<file path="config.mk">
export PLATFORM = ihp-sg13g2
export DESIGN_NAME = vga_timing_gen
export DESIGN_NICKNAME = d
export VERILOG_FILES = /design/src/rtl/vga_timing_pkg.sv /design/src/rtl/vga_axis_counter.sv /design/src/rtl/vga_timing_gen.sv
export SDC_FILE = /design/constraint.sdc
export NUM_CORES = 1
export LEC_CHECK = 0
export BUFFER_PORTS_ARGS = -buffer_cell sg13g2_buf_4
export CORE_MARGIN = 22
export CORE_UTILIZATION = 63
export DETAILED_ROUTE_END_ITERATION = 6
export PLACE_DENSITY_LB_ADDON = 0.3
export SYNTH_ARGS = -nofsm -noshare
export SYNTH_HDL_FRONTEND = slang
export SYNTH_HIERARCHICAL = 1
export SYNTH_SLANG_ARGS = --single-unit
</file>
<file path="constraint.sdc">
create_clock -name clk -period 4.7 [get_ports clk]
set_input_delay 0.47 -clock clk [delete_from_list [all_inputs] [get_ports clk]]
set_output_delay 0.47 -clock clk [all_outputs]
set_load 0.01 [all_outputs]
</file>
<file path="src/rtl/vga_timing_pkg.sv">
// Shared VGA timing constants: default 640x480@60 Hz porch/sync widths and coordinate width.
// No logic; consumed at elaboration only.
// Not applicable (constants only).
package vga_timing_pkg;
    localparam int COORD_W       = 10;
    localparam int MAX_TOTAL     = 1 << COORD_W;

    localparam int DEF_H_DISPLAY = 640;
    localparam int DEF_H_FRONT   = 16;
    localparam int DEF_H_SYNC    = 96;
    localparam int DEF_H_BACK    = 48;
    localparam int DEF_V_DISPLAY = 480;
    localparam int DEF_V_FRONT   = 10;
    localparam int DEF_V_SYNC    = 2;
    localparam int DEF_V_BACK    = 33;

    localparam int DEF_H_TOTAL   = DEF_H_DISPLAY + DEF_H_FRONT + DEF_H_SYNC + DEF_H_BACK;
    localparam int DEF_V_TOTAL   = DEF_V_DISPLAY + DEF_V_FRONT + DEF_V_SYNC + DEF_V_BACK;
endpackage

</file>
<file path="src/rtl/vga_axis_counter.sv">
// One timing axis: wrap counter with enable, decodes sync/active window from the NEXT count.
// Outputs are combinational from the count register and en; the parent registers them.
// No backpressure; en simply freezes the count.
module vga_axis_counter
    import vga_timing_pkg::*;
#(
    parameter int TOTAL      = DEF_H_TOTAL,
    parameter int SYNC_START = DEF_H_DISPLAY + DEF_H_FRONT,
    parameter int SYNC_END   = DEF_H_DISPLAY + DEF_H_FRONT + DEF_H_SYNC,
    parameter int DISPLAY    = DEF_H_DISPLAY
) (
    input  logic               clk,
    input  logic               reset,
    input  logic               en,
    output logic [COORD_W-1:0] next_cnt,
    output logic               wrap,
    output logic               sync,
    output logic               active
);
    localparam logic [COORD_W-1:0] LAST   = COORD_W'(TOTAL - 1);
    localparam logic [COORD_W-1:0] SYNC_S = COORD_W'(SYNC_START);
    localparam logic [COORD_W-1:0] SYNC_E = COORD_W'(SYNC_END);
    localparam logic [COORD_W-1:0] DISP   = COORD_W'(DISPLAY);

    logic [COORD_W-1:0] cnt;

    // Next count and window decode, so the parent's registers line up with the new coordinate.
    always_comb begin
        wrap     = en && (cnt == LAST);
        next_cnt = cnt;
        if (wrap) begin
            next_cnt = '0;
        end else if (en) begin
            next_cnt = cnt + 1'b1;
        end
        sync   = (next_cnt >= SYNC_S) && (next_cnt < SYNC_E);
        active = (next_cnt < DISP);
    end

    // Count register; resets to the last position so the first enabled edge lands on 0.
    always_ff @(posedge clk or posedge reset) begin
        if (reset) begin
            cnt <= LAST;
        end else begin
            cnt <= next_cnt;
        end
    end
endmodule

</file>
<file path="src/rtl/vga_timing_gen.sv">
// VGA pixel timing: registered hsync/vsync, display_on, coordinates, line/frame strobes, frame index.
// Outputs change one clk after a pix_ce edge and all describe the same pixel.
// pix_ce=0 freezes timing and drops the strobes; no other flow control.
module vga_timing_gen
    import vga_timing_pkg::*;
#(
    parameter int H_DISPLAY = DEF_H_DISPLAY,
    parameter int H_FRONT   = DEF_H_FRONT,
    parameter int H_SYNC    = DEF_H_SYNC,
    parameter int H_BACK    = DEF_H_BACK,
    parameter int V_DISPLAY = DEF_V_DISPLAY,
    parameter int V_FRONT   = DEF_V_FRONT,
    parameter int V_SYNC    = DEF_V_SYNC,
    parameter int V_BACK    = DEF_V_BACK,
    parameter int SYNC_POL  = 0,
    parameter int FRAME_W   = 8
) (
    input  logic               clk,
    input  logic               reset,
    input  logic               pix_ce,
    output logic               hsync,
    output logic               vsync,
    output logic               display_on,
    output logic [COORD_W-1:0] hpos,
    output logic [COORD_W-1:0] vpos,
    output logic               line_start,
    output logic               frame_start,
    output logic [FRAME_W-1:0] frame_count
);
    localparam int   H_TOTAL  = H_DISPLAY + H_FRONT + H_SYNC + H_BACK;
    localparam int   V_TOTAL  = V_DISPLAY + V_FRONT + V_SYNC + V_BACK;
    localparam logic SYNC_ACT = (SYNC_POL != 0);

    generate
        if (H_TOTAL > MAX_TOTAL || V_TOTAL > MAX_TOTAL) begin : g_total_check
            $error("vga_timing_gen: H_TOTAL/V_TOTAL exceed coordinate range");
        end
    endgenerate

    logic [COORD_W-1:0] h_next, v_next;
    logic               h_wrap, v_wrap;
    logic               h_sync, v_sync;
    logic               h_active, v_active;
    logic               v_en;

    assign v_en = pix_ce & h_wrap;

    vga_axis_counter #(
        .TOTAL      (H_TOTAL),
        .SYNC_START (H_DISPLAY + H_FRONT),
        .SYNC_END   (H_DISPLAY + H_FRONT + H_SYNC),
        .DISPLAY    (H_DISPLAY)
    ) u_h_ctr (
        .clk      (clk),
        .reset    (reset),
        .en       (pix_ce),
        .next_cnt (h_next),
        .wrap     (h_wrap),
        .sync     (h_sync),
        .active   (h_active)
    );

    vga_axis_counter #(
        .TOTAL      (V_TOTAL),
        .SYNC_START (V_DISPLAY + V_FRONT),
        .SYNC_END   (V_DISPLAY + V_FRONT + V_SYNC),
        .DISPLAY    (V_DISPLAY)
    ) u_v_ctr (
        .clk      (clk),
        .reset    (reset),
        .en       (v_en),
        .next_cnt (v_next),
        .wrap     (v_wrap),
        .sync     (v_sync),
        .active   (v_active)
    );

    // Output registers; v_wrap only fires together with h_wrap, so it marks the wrap to (0,0).
    always_ff @(posedge clk or posedge reset) begin
        if (reset) begin
            hpos        <= COORD_W'(H_TOTAL - 1);
            vpos        <= COORD_W'(V_TOTAL - 1);
            hsync       <= ~SYNC_ACT;
            vsync       <= ~SYNC_ACT;
            display_on  <= 1'b0;
            line_start  <= 1'b0;
            frame_start <= 1'b0;
            frame_count <= '1;
        end else begin
            hpos        <= h_next;
            vpos        <= v_next;
            hsync       <= h_sync ? SYNC_ACT : ~SYNC_ACT;
            vsync       <= v_sync ? SYNC_ACT : ~SYNC_ACT;
            display_on  <= h_active && v_active;
            line_start  <= h_wrap;
            frame_start <= v_wrap;
            if (v_wrap) begin
                frame_count <= frame_count + 1'b1;
            end
        end
    end
endmodule

</file>
==> flow_summary.rst, run 1 <==
.. list-table::
   :header-rows: 1

   * - Metric
     - Value
   * - Most prevalent standard cell on the critical path
     - sg13g2_nand2b_2
   * - Critical Path RT
     - between 4 and 5 ns
   * - Final estimated routing congestion in global placement
     - 0.505
   * - Area of the core
     - 6400 sq um
   * - Register-to-Register Path Depth
     - 8
   * - Worst path bufs/invs
     - 1
   * - Number of endpoints with negative hold slack in the final report
     - 0
   * - Final wirelength
     - 5890 microns
   * - Fill count
     - 268
   * - Library cell with the largest summed area after synthesis
     - sg13g2_dfrbpq_1
   * - Shortest clock period the worst path allows after layout
     - 1.91 ns
   * - Area post-placement
     - 4660 sq um
   * - Slowest stage cell on the critical path
     - sg13g2_nand3_1
   * - Starting density of the core
     - between 60 and 70%
   * - Post-CTS setup-driven buffer insertion count
     - 0
   * - Post-place setup slack
     - between 2 and 3 ns
   * - Number of cells on the worst hold path
     - 1
   * - Final instance area
     - 4800 sq um
   * - Syn-to-layout area delta
     - 16.3%
   * - Remaining antenna violation count after routing
     - 0
   * - CTS Root Buffer Type
     - sg13g2_buf_4
   * - Top-Level Pins
     - 36
   * - Number of cells upsized or downsized after cts
     - 0
   * - Remaining global-route overflow
     - 0
   * - Slowest stage delay, CP
     - roughly 0.29 ns
   * - Worst setup EP type
     - register
   * - Post-Synthesis Net Count
     - 211
   * - Number of buffer cells added on primary ports
     - 35
   * - Average footprint of a synthesized cell
     - between 15 and 20 sq um
   * - Distinct cell type count after synthesis
     - 32
   * - Slew margin rel.
     - 88.5%
   * - Number of maximum-capacitance violations
     - 0
   * - CTS sink count
     - 53
   * - Worst-case clock skew
     - 0.00606 ns
   * - Hold/Removal Path Class
     - reg -> reg
   * - Part of the Yosys area used for sequential elements
     - a little over three fifths
   * - Worst ir drop on vdd
     - 2270 uV
   * - Number of synthesized register bits
     - 53
   * - Clock tree from TritonCTS
     - done
   * - Maximum fanout along the worst path
     - 7
   * - Cell chain of the critical path
     - buf_4, nand2b_2, nand2b_2, nor4_1, and2_1, nand3_1, nor3_2, nand4_1, xnor2_1
   * - Kind of launch point of the worst setup path
     - input pin
   * - Total power divided by cell area
     - 223 nW/um^2
   * - Total CTS buffers
     - 9
   * - Pins over their slew limit
     - 0
   * - Static leakage
     - ~0.13 uW
   * - Fraction of final layout cells with drive strength greater than 1
     - 21.3%
   * - Total number of vias
     - 1432
   * - Unrepaired setup endpoints after global routing
     - false
   * - Combined area of all synthesized cells
     - ~4100 sq um
   * - Number of global-route vias before repair
     - roughly 1500
   * - Dpl hpwl
     - 4660 microns
   * - Synthesis Warnings
     - 5
   * - Most frequent cells after synthesis
     - sg13g2_dfrbpq_1, sg13g2_inv_1, sg13g2_xnor2_1
   * - Main area contributors after synthesis
     - sg13g2_dfrbpq_1, sg13g2_xnor2_1, sg13g2_inv_1, sg13g2_nand2b_1, sg13g2_nand2_1
   * - Run status
     - complete, no violations
   * - Clock network latency to the later pin of the worst-skew pair
     - 0.23 ns
   * - Number of remaining DRC errors
     - 0
   * - Hold-fix buffers at CTS
     - 0
   * - Number of max-fanout violations in the final report
     - 0
   * - Crit path kind
     - in -> reg
   * - Instance count on the critical path
     - 9
   * - Starting DRT DRC Count
     - 80
   * - Die ar.
     - around 16000 sq um
   * - Most frequently used cell type in the post-synthesis netlist
     - sg13g2_dfrbpq_1
   * - GRT Overall Usage
     - 5.49%
   * - Dominant delay contributor by cell family on the critical path
     - simple AND/OR/NAND/NOR gates
   * - Upper clock frequency limit
     - approximately 520 MHz
   * - Layout Nets
     - 265
   * - Die width
     - 125 microns
   * - Cells after Synth
     - 208
   * - Crit share post-route
     - 40.6%
   * - Endpoints failing setup
     - 0
   * - Transition time at the pin with the least slew margin
     - between 0.2 and 0.3 ns
   * - Final TNS setup
     - 0 ns
   * - First-pass iteration count of the detailed router
     - 4
   * - Worst Path Arrival
     - 2.01 ns
   * - Number of well taps
     - 0
   * - Floorplan die height
     - roughly 120 microns
   * - Buffer depth of the longest clock path
     - 2
   * - Area share of the leading cell type in the synthesized netlist
     - between 60% and 70%
   * - Worst setup margin
     - 2.79 ns
   * - Maximum number of pins on one net before global-route repair
     - 9
   * - Dominant register cell in the synthesized netlist
     - sg13g2_dfrbpq_1
   * - Post-detailed-route wirelength per cell
     - 22.4 microns
   * - Wire length of the first global-routing pass
     - 9450 microns
   * - Antenna violations before repair
     - 0
   * - Clk pin slew, worst setup/hold paths
     - around 0.05 ns
   * - Count of H-tree levels built during CTS
     - 3
   * - Antenna cell count
     - 0
   * - Per-cell via count in the routed design
     - 5.44
   * - FP Rows
     - 21
## state kept, by name (all words and copies together), names as in the netlist
signal / count
display_on: 1
frame_count: 8
frame_start: 1
hpos: 10
hsync: 1
line_start: 1
u_h_ctr/cnt: 10
u_v_ctr/cnt: 10
vpos: 10
vsync: 1
## layer usage
metal / share of wire, % / track usage (%) / wire length, microns / vias up
Metal2: 60 / 15.3 / 3510 / 604
Metal5: 0 / 0 / 0 / -
Metal1: - / - / - / 813
Metal3: 39 / 7.62 / 2310 / 15
Metal4: 1.1 / 0 / 67 / 0
## cell families after synthesis
family,count (synthesis),share of synthesized area (%)
AO/OA/AOI/OAI,14,3.51
XOR/XNOR,21,7.38
buffers and inverters,46,7.16
flip-flops,53,62.9
multiplexers,2,0.879
AND/OR/NAND/NOR,72,18.2
## final cells by class
type / count / area [sq um] / share of cell area (%)
clock inverters: 3 / 16.3 / 0.340
repair buffers: 47 / 595 / 12.4
inverters: 42 / 229 / 4.76
multi-input cells: 109 / 1240 / 25.8
flip-flops and latches: 53 / 2600 / 54.0
clock buffers: 9 / 131 / 2.72
## report_power, final
part           switching, uW  internal [uW]  total [uW]
clock                   88.9           72.5         161
combinational           76.5           88.6         165
sequential              34.2            711         745
total                    200            872        1070
## cells in the final DEF (no fill, tap or decap), drive strengths merged
cell type / synthesis / layout
or2: 3 / 3
a221oi: 1 / 1
and4: 1 / 1
nor2: 5 / 5
a21o: 3 / 3
inv: 42 / 45
nand2: 9 / 9
a22oi: 1 / 1
and2: 5 / 5
nand2b: 10 / 10
or3: 3 / 3
nand3: 5 / 5
a21oi: 6 / 6
nor4: 6 / 6
buf: 4 / 56
nand4: 6 / 6
xor2: 4 / 4
nor3: 7 / 7
or4: 3 / 3
xnor2: 17 / 17
dfrbpq: 53 / 53
mux2: 2 / 2
nor2b: 9 / 9
o21ai: 3 / 3
## worst register-to-register path: cells and delay by family, from the launching register on
family	cells	stage delay, ns
simple gates	7	1.44
xor+xnor	1	0.12
flops	1	0.21
## metrics by stage
step                total power [uW]  instances  hold slack [ns]  utilization (%)
finish                          1070        263            0.286             75.1
global route                    1120        263            0.305             75.1
CTS                             1080        263            0.292             75.1
detailed placement               920        251            0.278             72.8
global placement                 916        251            0.273             72.8
floorplan                        849        208            0.260                -
## path summary, 6_finish.rpt
check / startpoint / end / slack, ns
setup / recovery: pix_ce / vpos[8] / 2.79
hold / removal: frame_count[7] / frame_count[7] / 0.29
setup reg to reg: u_h_ctr/cnt[3] / vpos[8] / 2.82
hold reg to reg: frame_count[7] / frame_count[7] / 0.29
max in group asynchronous: reset / vpos[3] / 3.66
min in group asynchronous: reset / u_h_ctr/cnt[9] / 0.55
Note: power is estimated with default switching activity, not from simulation.
==> inputs of run 2 (changes only) <==
CORE_UTILIZATION = 58   (was 63)
clock period = 1.8 ns   (was 4.7 ns; I/O delays follow)
==> flow_summary.rst, run 2 (synthesis gave the netlist of run 1 again) <==
.. list-table::
   :header-rows: 1

   * - Metric
     - Value
   * - Run status
     - complete, no violations
   * - Crit share post-route
     - 93.1%
   * - Antenna violations before repair
     - 0
   * - Most prevalent standard cell on the critical path
     - sg13g2_nor4_2
   * - Syn-to-layout area delta
     - 16.9%
   * - Metal3 global-route usage
     - 7.06%
   * - Buffer depth of the longest clock path
     - 2
   * - Final TNS setup
     - 0 ns
   * - Total number of vias
     - 1472
   * - Total CTS buffers
     - 9
   * - Slowest stage delay, CP
     - 0.25 ns
   * - Remaining global-route overflow
     - 0
   * - Clock network latency to the later pin of the worst-skew pair
     - 0.23 ns
   * - Final wirelength
     - 5760 microns
   * - Number of maximum-capacitance violations
     - 0
   * - Number of endpoints with negative hold slack in the final report
     - 0
   * - Floorplan die height
     - around 130 microns
   * - Final estimated routing congestion in global placement
     - 0.474
   * - Dpl hpwl
     - about 4500 microns
   * - Clock tree from TritonCTS
     - done
   * - Top-Level Pins
     - 36
   * - Number of max-fanout violations in the final report
     - 0
   * - Number of well taps
     - 0
   * - Worst path bufs/invs
     - 1
   * - Endpoints failing setup
     - 0
   * - Slew margin rel.
     - 90.2%
   * - GRT Overall Usage
     - roughly 5.2%
   * - Number of global-route vias before repair
     - 1468
   * - Wire length of the first global-routing pass
     - 9210 microns
   * - Clk pin slew, worst setup/hold paths
     - ~0.050 ns
   * - FP Rows
     - 22
   * - Post-detailed-route wirelength per cell
     - 21.6 microns
   * - CTS sink count
     - 53
   * - Count of H-tree levels built during CTS
     - 3
   * - Maximum number of pins on one net before global-route repair
     - 9
   * - Cell chain of the critical path
     - nor4_2, nand2b_2, nor4_1, and2_1, nand3_1, nor4_2, xnor2_1, nor2b_2, inv_1
   * - Post-CTS setup-driven buffer insertion count
     - 0
   * - Shortest clock period the worst path allows after layout
     - about 1.7 ns
   * - Total power divided by cell area
     - slightly below 600 nW/um^2
   * - Layout Nets
     - 268
   * - Antenna cell count
     - 0
   * - Per-cell via count in the routed design
     - 5.53
   * - First-pass iteration count of the detailed router
     - 4
   * - Dominant delay contributor by cell family on the critical path
     - simple AND/OR/NAND/NOR gates
   * - CTS Root Buffer Type
     - sg13g2_buf_4
   * - Most used routing layer
     - Metal2
   * - Kind of launch point of the worst setup path
     - register
   * - Number of buffer cells added on primary ports
     - 35
   * - Worst Path Arrival
     - roughly 1.8 ns
   * - GR Metal2 Demand/Resource
     - about 15%
   * - Number of remaining DRC errors
     - 0
   * - Upper clock frequency limit
     - ~600 MHz
   * - Critical Path RT
     - between 1.5 and 2 ns
   * - Hold/Removal Path Class
     - in -> reg
   * - Final core occ
     - 69.1%
   * - Final instance area
     - 4830 sq um
   * - Transition time at the pin with the least slew margin
     - around 0.25 ns
   * - Starting density of the core
     - 59.1%
   * - Most common cell after layout, fill and taps aside
     - sg13g2_dfrbpq_1
   * - Die width
     - 128 microns
   * - Slowest stage cell on the critical path
     - sg13g2_nand3_1
   * - Static leakage
     - 0.164 uW
   * - Top library cells by usage in the layout, fill and taps aside
     - sg13g2_dfrbpq_1, sg13g2_inv_1, sg13g2_buf_4
   * - Die ar.
     - 16500 sq um
   * - Hold-fix buffers at CTS
     - 0
   * - Pins over their slew limit
     - 0
   * - Worst setup EP type
     - register
   * - Worst ir drop on vdd
     - 4290 uV
   * - Metal4 usage in global routing
     - 0%
   * - Area post-placement
     - roughly 4700 sq um
   * - Fraction of final layout cells with drive strength greater than 1
     - 21.1%
   * - Crit path kind
     - reg -> reg
   * - Worst-case clock skew
     - 0.00385 ns
   * - Starting DRT DRC Count
     - 49
   * - Unrepaired setup endpoints after global routing
     - false
   * - Number of cells upsized or downsized after cts
     - 0
   * - Area of the core
     - approximately 7000 sq um
   * - Internal reg-to-reg setup slack
     - about 0.12 ns
   * - Maximum fanout along the worst path
     - 6
   * - Remaining antenna violation count after routing
     - 0
## run 2: changes by cell type in the layout (fill, tap and decap cells not counted)
cell / delta
sg13g2_buf_1: +3
## run 2: power breakdown
group | switching [uW] | internal (uW)
Combinational | 198 | 232
Clock | 236 | 189
Sequential | 86.0 | 1860
Total | 520 | 2280
## run 2: layout make-up
class,instances,area (sq um)
repair buffers,50,617
fillers,320,2160
clock inverters,3,16.3
clock buffers,9,131
flip-flops and latches,53,2600
multi-input cells,109,1240
inverters,42,229
## run 2: routing by layer
layer   wire (microns)  vias up
Metal1               -      819
Metal2            3430      625
Metal3            2220       28
Metal4             103        0
Metal5               0        -
## run 2: final timing paths
check | startpoint | end | depth (start not counted)
min in group asynchronous | reset | u_h_ctr/cnt[8] | 2
setup / recovery | u_h_ctr/cnt[3] | vpos[9] | 9
hold reg to reg | frame_count[7] | frame_count[7] | 1
max in group asynchronous | reset | vpos[9] | 4
hold / removal | pix_ce | u_h_ctr/cnt[0] | 2
setup reg to reg | u_h_ctr/cnt[3] | vpos[9] | 9
## run 2: metrics by stage
step / worst slack (ns) / hold WS, ns / power, uW / instances
3_5_place_dp: 0.137 / 0.273 / 2400 / 254
3_3_place_gp: 0.183 / 0.270 / 2390 / 254
2_1_floorplan: 0.00433 / 0.260 / 2220 / 208
6_report: 0.125 / 0.111 / 2800 / 266
4_1_cts: 0.132 / 0.101 / 2830 / 266
5_1_grt: 0.0142 / 0.0997 / 2910 / 266
==> inputs of run 3 (changes only) <==
ABC_AREA = 1   (was not set)
==> flow_summary.rst, run 3 <==
.. list-table::
   :header-rows: 1

   * - Metric
     - Value
   * - Run status
     - complete, no violations
   * - Number of synthesized register bits
     - 53
   * - Die ar.
     - roughly 16000 sq um
   * - Number of cells on the worst hold path
     - 3
   * - Internal reg-to-reg setup slack
     - 0.12 ns
   * - Layout Nets
     - 302
   * - Area of the core
     - around 6600 sq um
   * - Count of non-filler cells in the finished layout
     - 300
   * - Wire length of the first global-routing pass
     - 9930 microns
   * - Starting density of the core
     - 61.5%
   * - # placed instances
     - 282
   * - Worst ir drop on vdd
     - just under 9000 uV
   * - Worst Path Arrival
     - around 1.8 ns
   * - Routed Metal4 length
     - 69 microns
   * - Remaining global-route overflow
     - 0
   * - Part of the Yosys area used for sequential elements
     - 64.1%
   * - Maximum fanout along the worst path
     - 4
   * - R2R Path Start
     - u_h_ctr/cnt[1]
   * - Number of endpoints with negative hold slack in the final report
     - 0
   * - Switching portion of total power
     - 17.6%
   * - Number of max-fanout violations in the final report
     - 0
   * - Final estimated routing congestion in global placement
     - 0.483
   * - Most common cell after layout, fill and taps aside
     - sg13g2_inv_1
   * - Endpoints failing setup
     - 0
   * - Crit share post-route
     - ~93%
   * - Combinational fraction of design power
     - 12.8%
   * - Syn-to-layout area delta
     - 19.2%
   * - Number of buffer cells added on primary ports
     - 35
   * - Remaining antenna violation count after routing
     - 0
   * - Number of global-route vias before repair
     - around 1700
   * - Distinct cell type count after synthesis
     - 21
   * - Antenna cell count
     - 0
   * - Average footprint of a synthesized cell
     - approximately 17 sq um
   * - Critical Path RT
     - about 1.9 ns
   * - Hold/Removal Path Class
     - in -> reg
   * - Register-to-Register Path Depth
     - 15
   * - Wire length the detailed router placed on Metal2
     - ~3400 microns
   * - CTS sink count
     - 53
   * - Startpoint of the lowest-slack hold path
     - pix_ce
   * - Clk pin slew, worst setup/hold paths
     - approximately 0.050 ns
   * - Number of remaining DRC errors
     - 0
   * - Most frequent cells after synthesis
     - sg13g2_inv_1, sg13g2_dfrbpq_1, sg13g2_nand2_1
   * - FP Rows
     - 21
   * - Hold endpoint
     - u_h_ctr/cnt[0]
   * - Cells after Synth
     - about 240
   * - Buffer depth of the longest clock path
     - 2
   * - Crit path kind
     - reg -> reg
   * - Post-Synthesis Net Count
     - 241
   * - Total number of vias
     - 1571
   * - Combined area of all synthesized cells
     - 4050 sq um
   * - Total CTS buffers
     - 9
   * - Dominant register cell in the synthesized netlist
     - sg13g2_dfrbpq_1
   * - Pins over their slew limit
     - 0
   * - Number of maximum-capacitance violations
     - 0
   * - Length of routed Metal3 wiring
     - 2660 microns
   * - Final wirelength
     - 6100 microns
   * - Number of well taps
     - 0
   * - Library cell with the largest summed area after synthesis
     - sg13g2_dfrbpq_1
   * - Transition time at the pin with the least slew margin
     - 0.224 ns
   * - Shortest clock period the worst path allows after layout
     - about 1.7 ns
   * - Per-cell via count in the routed design
     - 5.24
   * - Worst-case clock skew
     - 0.00395 ns
   * - Fraction of final layout cells with drive strength greater than 1
     - a little over a fifth
   * - Main area contributors after synthesis
     - sg13g2_dfrbpq_1, sg13g2_inv_1, sg13g2_nand2_1, sg13g2_nand3_1, sg13g2_nor2_1
   * - Top layer reached by signal wires
     - Metal4
   * - Area of the multi-input gates
     - roughly 1100 sq um
   * - CTS Root Buffer Type
     - sg13g2_buf_4
   * - Static leakage
     - 0.139 uW
   * - Top library cells by usage in the layout, fill and taps aside
     - sg13g2_inv_1, sg13g2_dfrbpq_1, sg13g2_buf_4
   * - Worst slack on hold paths
     - 0.182 ns
   * - Sequential group share of total power
     - 70.8%
   * - Fill count
     - 296
   * - Internal power contribution
     - 2120 uW
   * - Die width
     - 128 microns
   * - Total power divided by cell area
     - around 530 nW/um^2
   * - Synthesis Warnings
     - 5
   * - Clock tree from TritonCTS
     - done
   * - Clock network latency to the later pin of the worst-skew pair
     - 0.23 ns
   * - Dpl hpwl
     - approximately 4800 microns
   * - Worst reg2reg path endpoint
     - display_on
   * - First-pass iteration count of the detailed router
     - 4
   * - Net load switching power
     - around 450 uW
   * - Total area of sequential cells
     - 2600 sq um
   * - Final TNS setup
     - 0 ns
   * - Kind of launch point of the worst setup path
     - register
   * - Top-Level Pins
     - 36
   * - Count of H-tree levels built during CTS
     - 3
   * - Area share of the leading cell type in the synthesized netlist
     - 64.1%
   * - Most frequently used cell type in the post-synthesis netlist
     - sg13g2_inv_1
   * - Slew margin rel.
     - 91.1%
   * - GRT Overall Usage
     - under 10%
   * - Post-detailed-route wirelength per cell
     - 20.3 microns
   * - Maximum number of pins on one net before global-route repair
     - 9
   * - Floorplan die height
     - 128 microns
   * - Antenna violations before repair
     - 0
   * - Upper clock frequency limit
     - 597 MHz
   * - Clock share of power
     - 16.4%
   * - Worst setup EP type
     - register
   * - Starting DRT DRC Count
     - 88
## run 3: cell count changes in the layout (fill, tap and decap cells not counted), sizes merged, moves of 3 or more
cell | previous run | this run
a21oi | 6 | 1
and2 | 5 | 2
inv | 45 | 72
nand2 | 9 | 40
nand2b | 10 | 4
nand3 | 5 | 15
nor2 | 5 | 20
nor4 | 6 | 0
or2 | 3 | 0
or3 | 3 | 0
or4 | 3 | 0
xnor2 | 17 | 7
## run 3: cell families after synthesis
kind of cell,count (synthesis),synth area share (%)
AND/OR/NAND/NOR,102,22.0
buffers and inverters,69,9.36
flip-flops,53,64.1
AO/OA/AOI/OAI,4,1.03
XOR/XNOR,10,3.58
## run 3: critical path, stage by stage (launching register included)
cell,delay (ns)
sg13g2_dfrbpq_1,0.20
sg13g2_nor3_2,0.12
sg13g2_nand4_1,0.16
sg13g2_nor2_1,0.10
sg13g2_nand2_1,0.08
sg13g2_inv_2,0.06
sg13g2_nor2b_2,0.13
sg13g2_nand3_1,0.15
sg13g2_nor3_2,0.16
sg13g2_nand3_1,0.10
sg13g2_nand2_1,0.06
sg13g2_nand2_2,0.05
sg13g2_nor2b_2,0.08
sg13g2_nor2b_1,0.05
sg13g2_nand2_1,0.04
sg13g2_inv_1,0.03
## run 3: how the worst max path moves through the flow
stage / startpoint / end / slack (ns) / depth (start not counted)
5_1_grt: u_h_ctr/cnt[1] / display_on / -0.03 / 15
2_1_floorplan: u_h_ctr/cnt[0] / frame_count[7] / 0.20 / 13
3_5_place_dp: pix_ce / frame_count[5] / 0.05 / 16
3_3_place_gp: pix_ce / display_on / 0.09 / 17
4_1_cts: u_h_ctr/cnt[0] / frame_count[5] / 0.07 / 14
6_report: u_h_ctr/cnt[1] / display_on / 0.12 / 15
## run 3: through the flow
stage	utilization [%]	total power, uW	instance area (sq um)	setup WS, ns
2_1_floorplan	-	2010	4050	0.197
3_3_place_gp	70.2	2160	4630	0.0855
3_5_place_dp	70.2	2170	4630	0.0499
4_1_cts	72.4	2590	4770	0.0743
5_1_grt	73.3	2690	4830	-0.0342
6_report	73.3	2580	4830	0.124
## run 3: power groups by stage
stage	Sequential [uW]	Clock [uW]	Combinational (uW)
finish	1820	423	329
global route	1830	481	375
CTS	1820	441	332
detailed placement	1840	0	331
floorplan	1840	0	178
global placement	1840	0	320
## run 3: cell type report
type | instances | area share [%]
clock buffer | 9 | 2.70
inverter | 69 | 7.88
multi-input combinational | 116 | 22.6
sequential | 53 | 53.7
clock inverter | 3 | 0.338
timing repair buffer | 50 | 12.8
## run 3: timing repair
item / CTS / global route
setup endpoints to repair: 0 / 9
gates resized for setup: 0 / 4
setup buffers: 0 / 6
hold buffers: 0 / 0
## run 3: layer usage
metal   GRT usage (%)  up-vias
Metal1              -      866
Metal2           15.1      687
Metal3           8.35       18
Metal4              0        0
Metal5              0        -
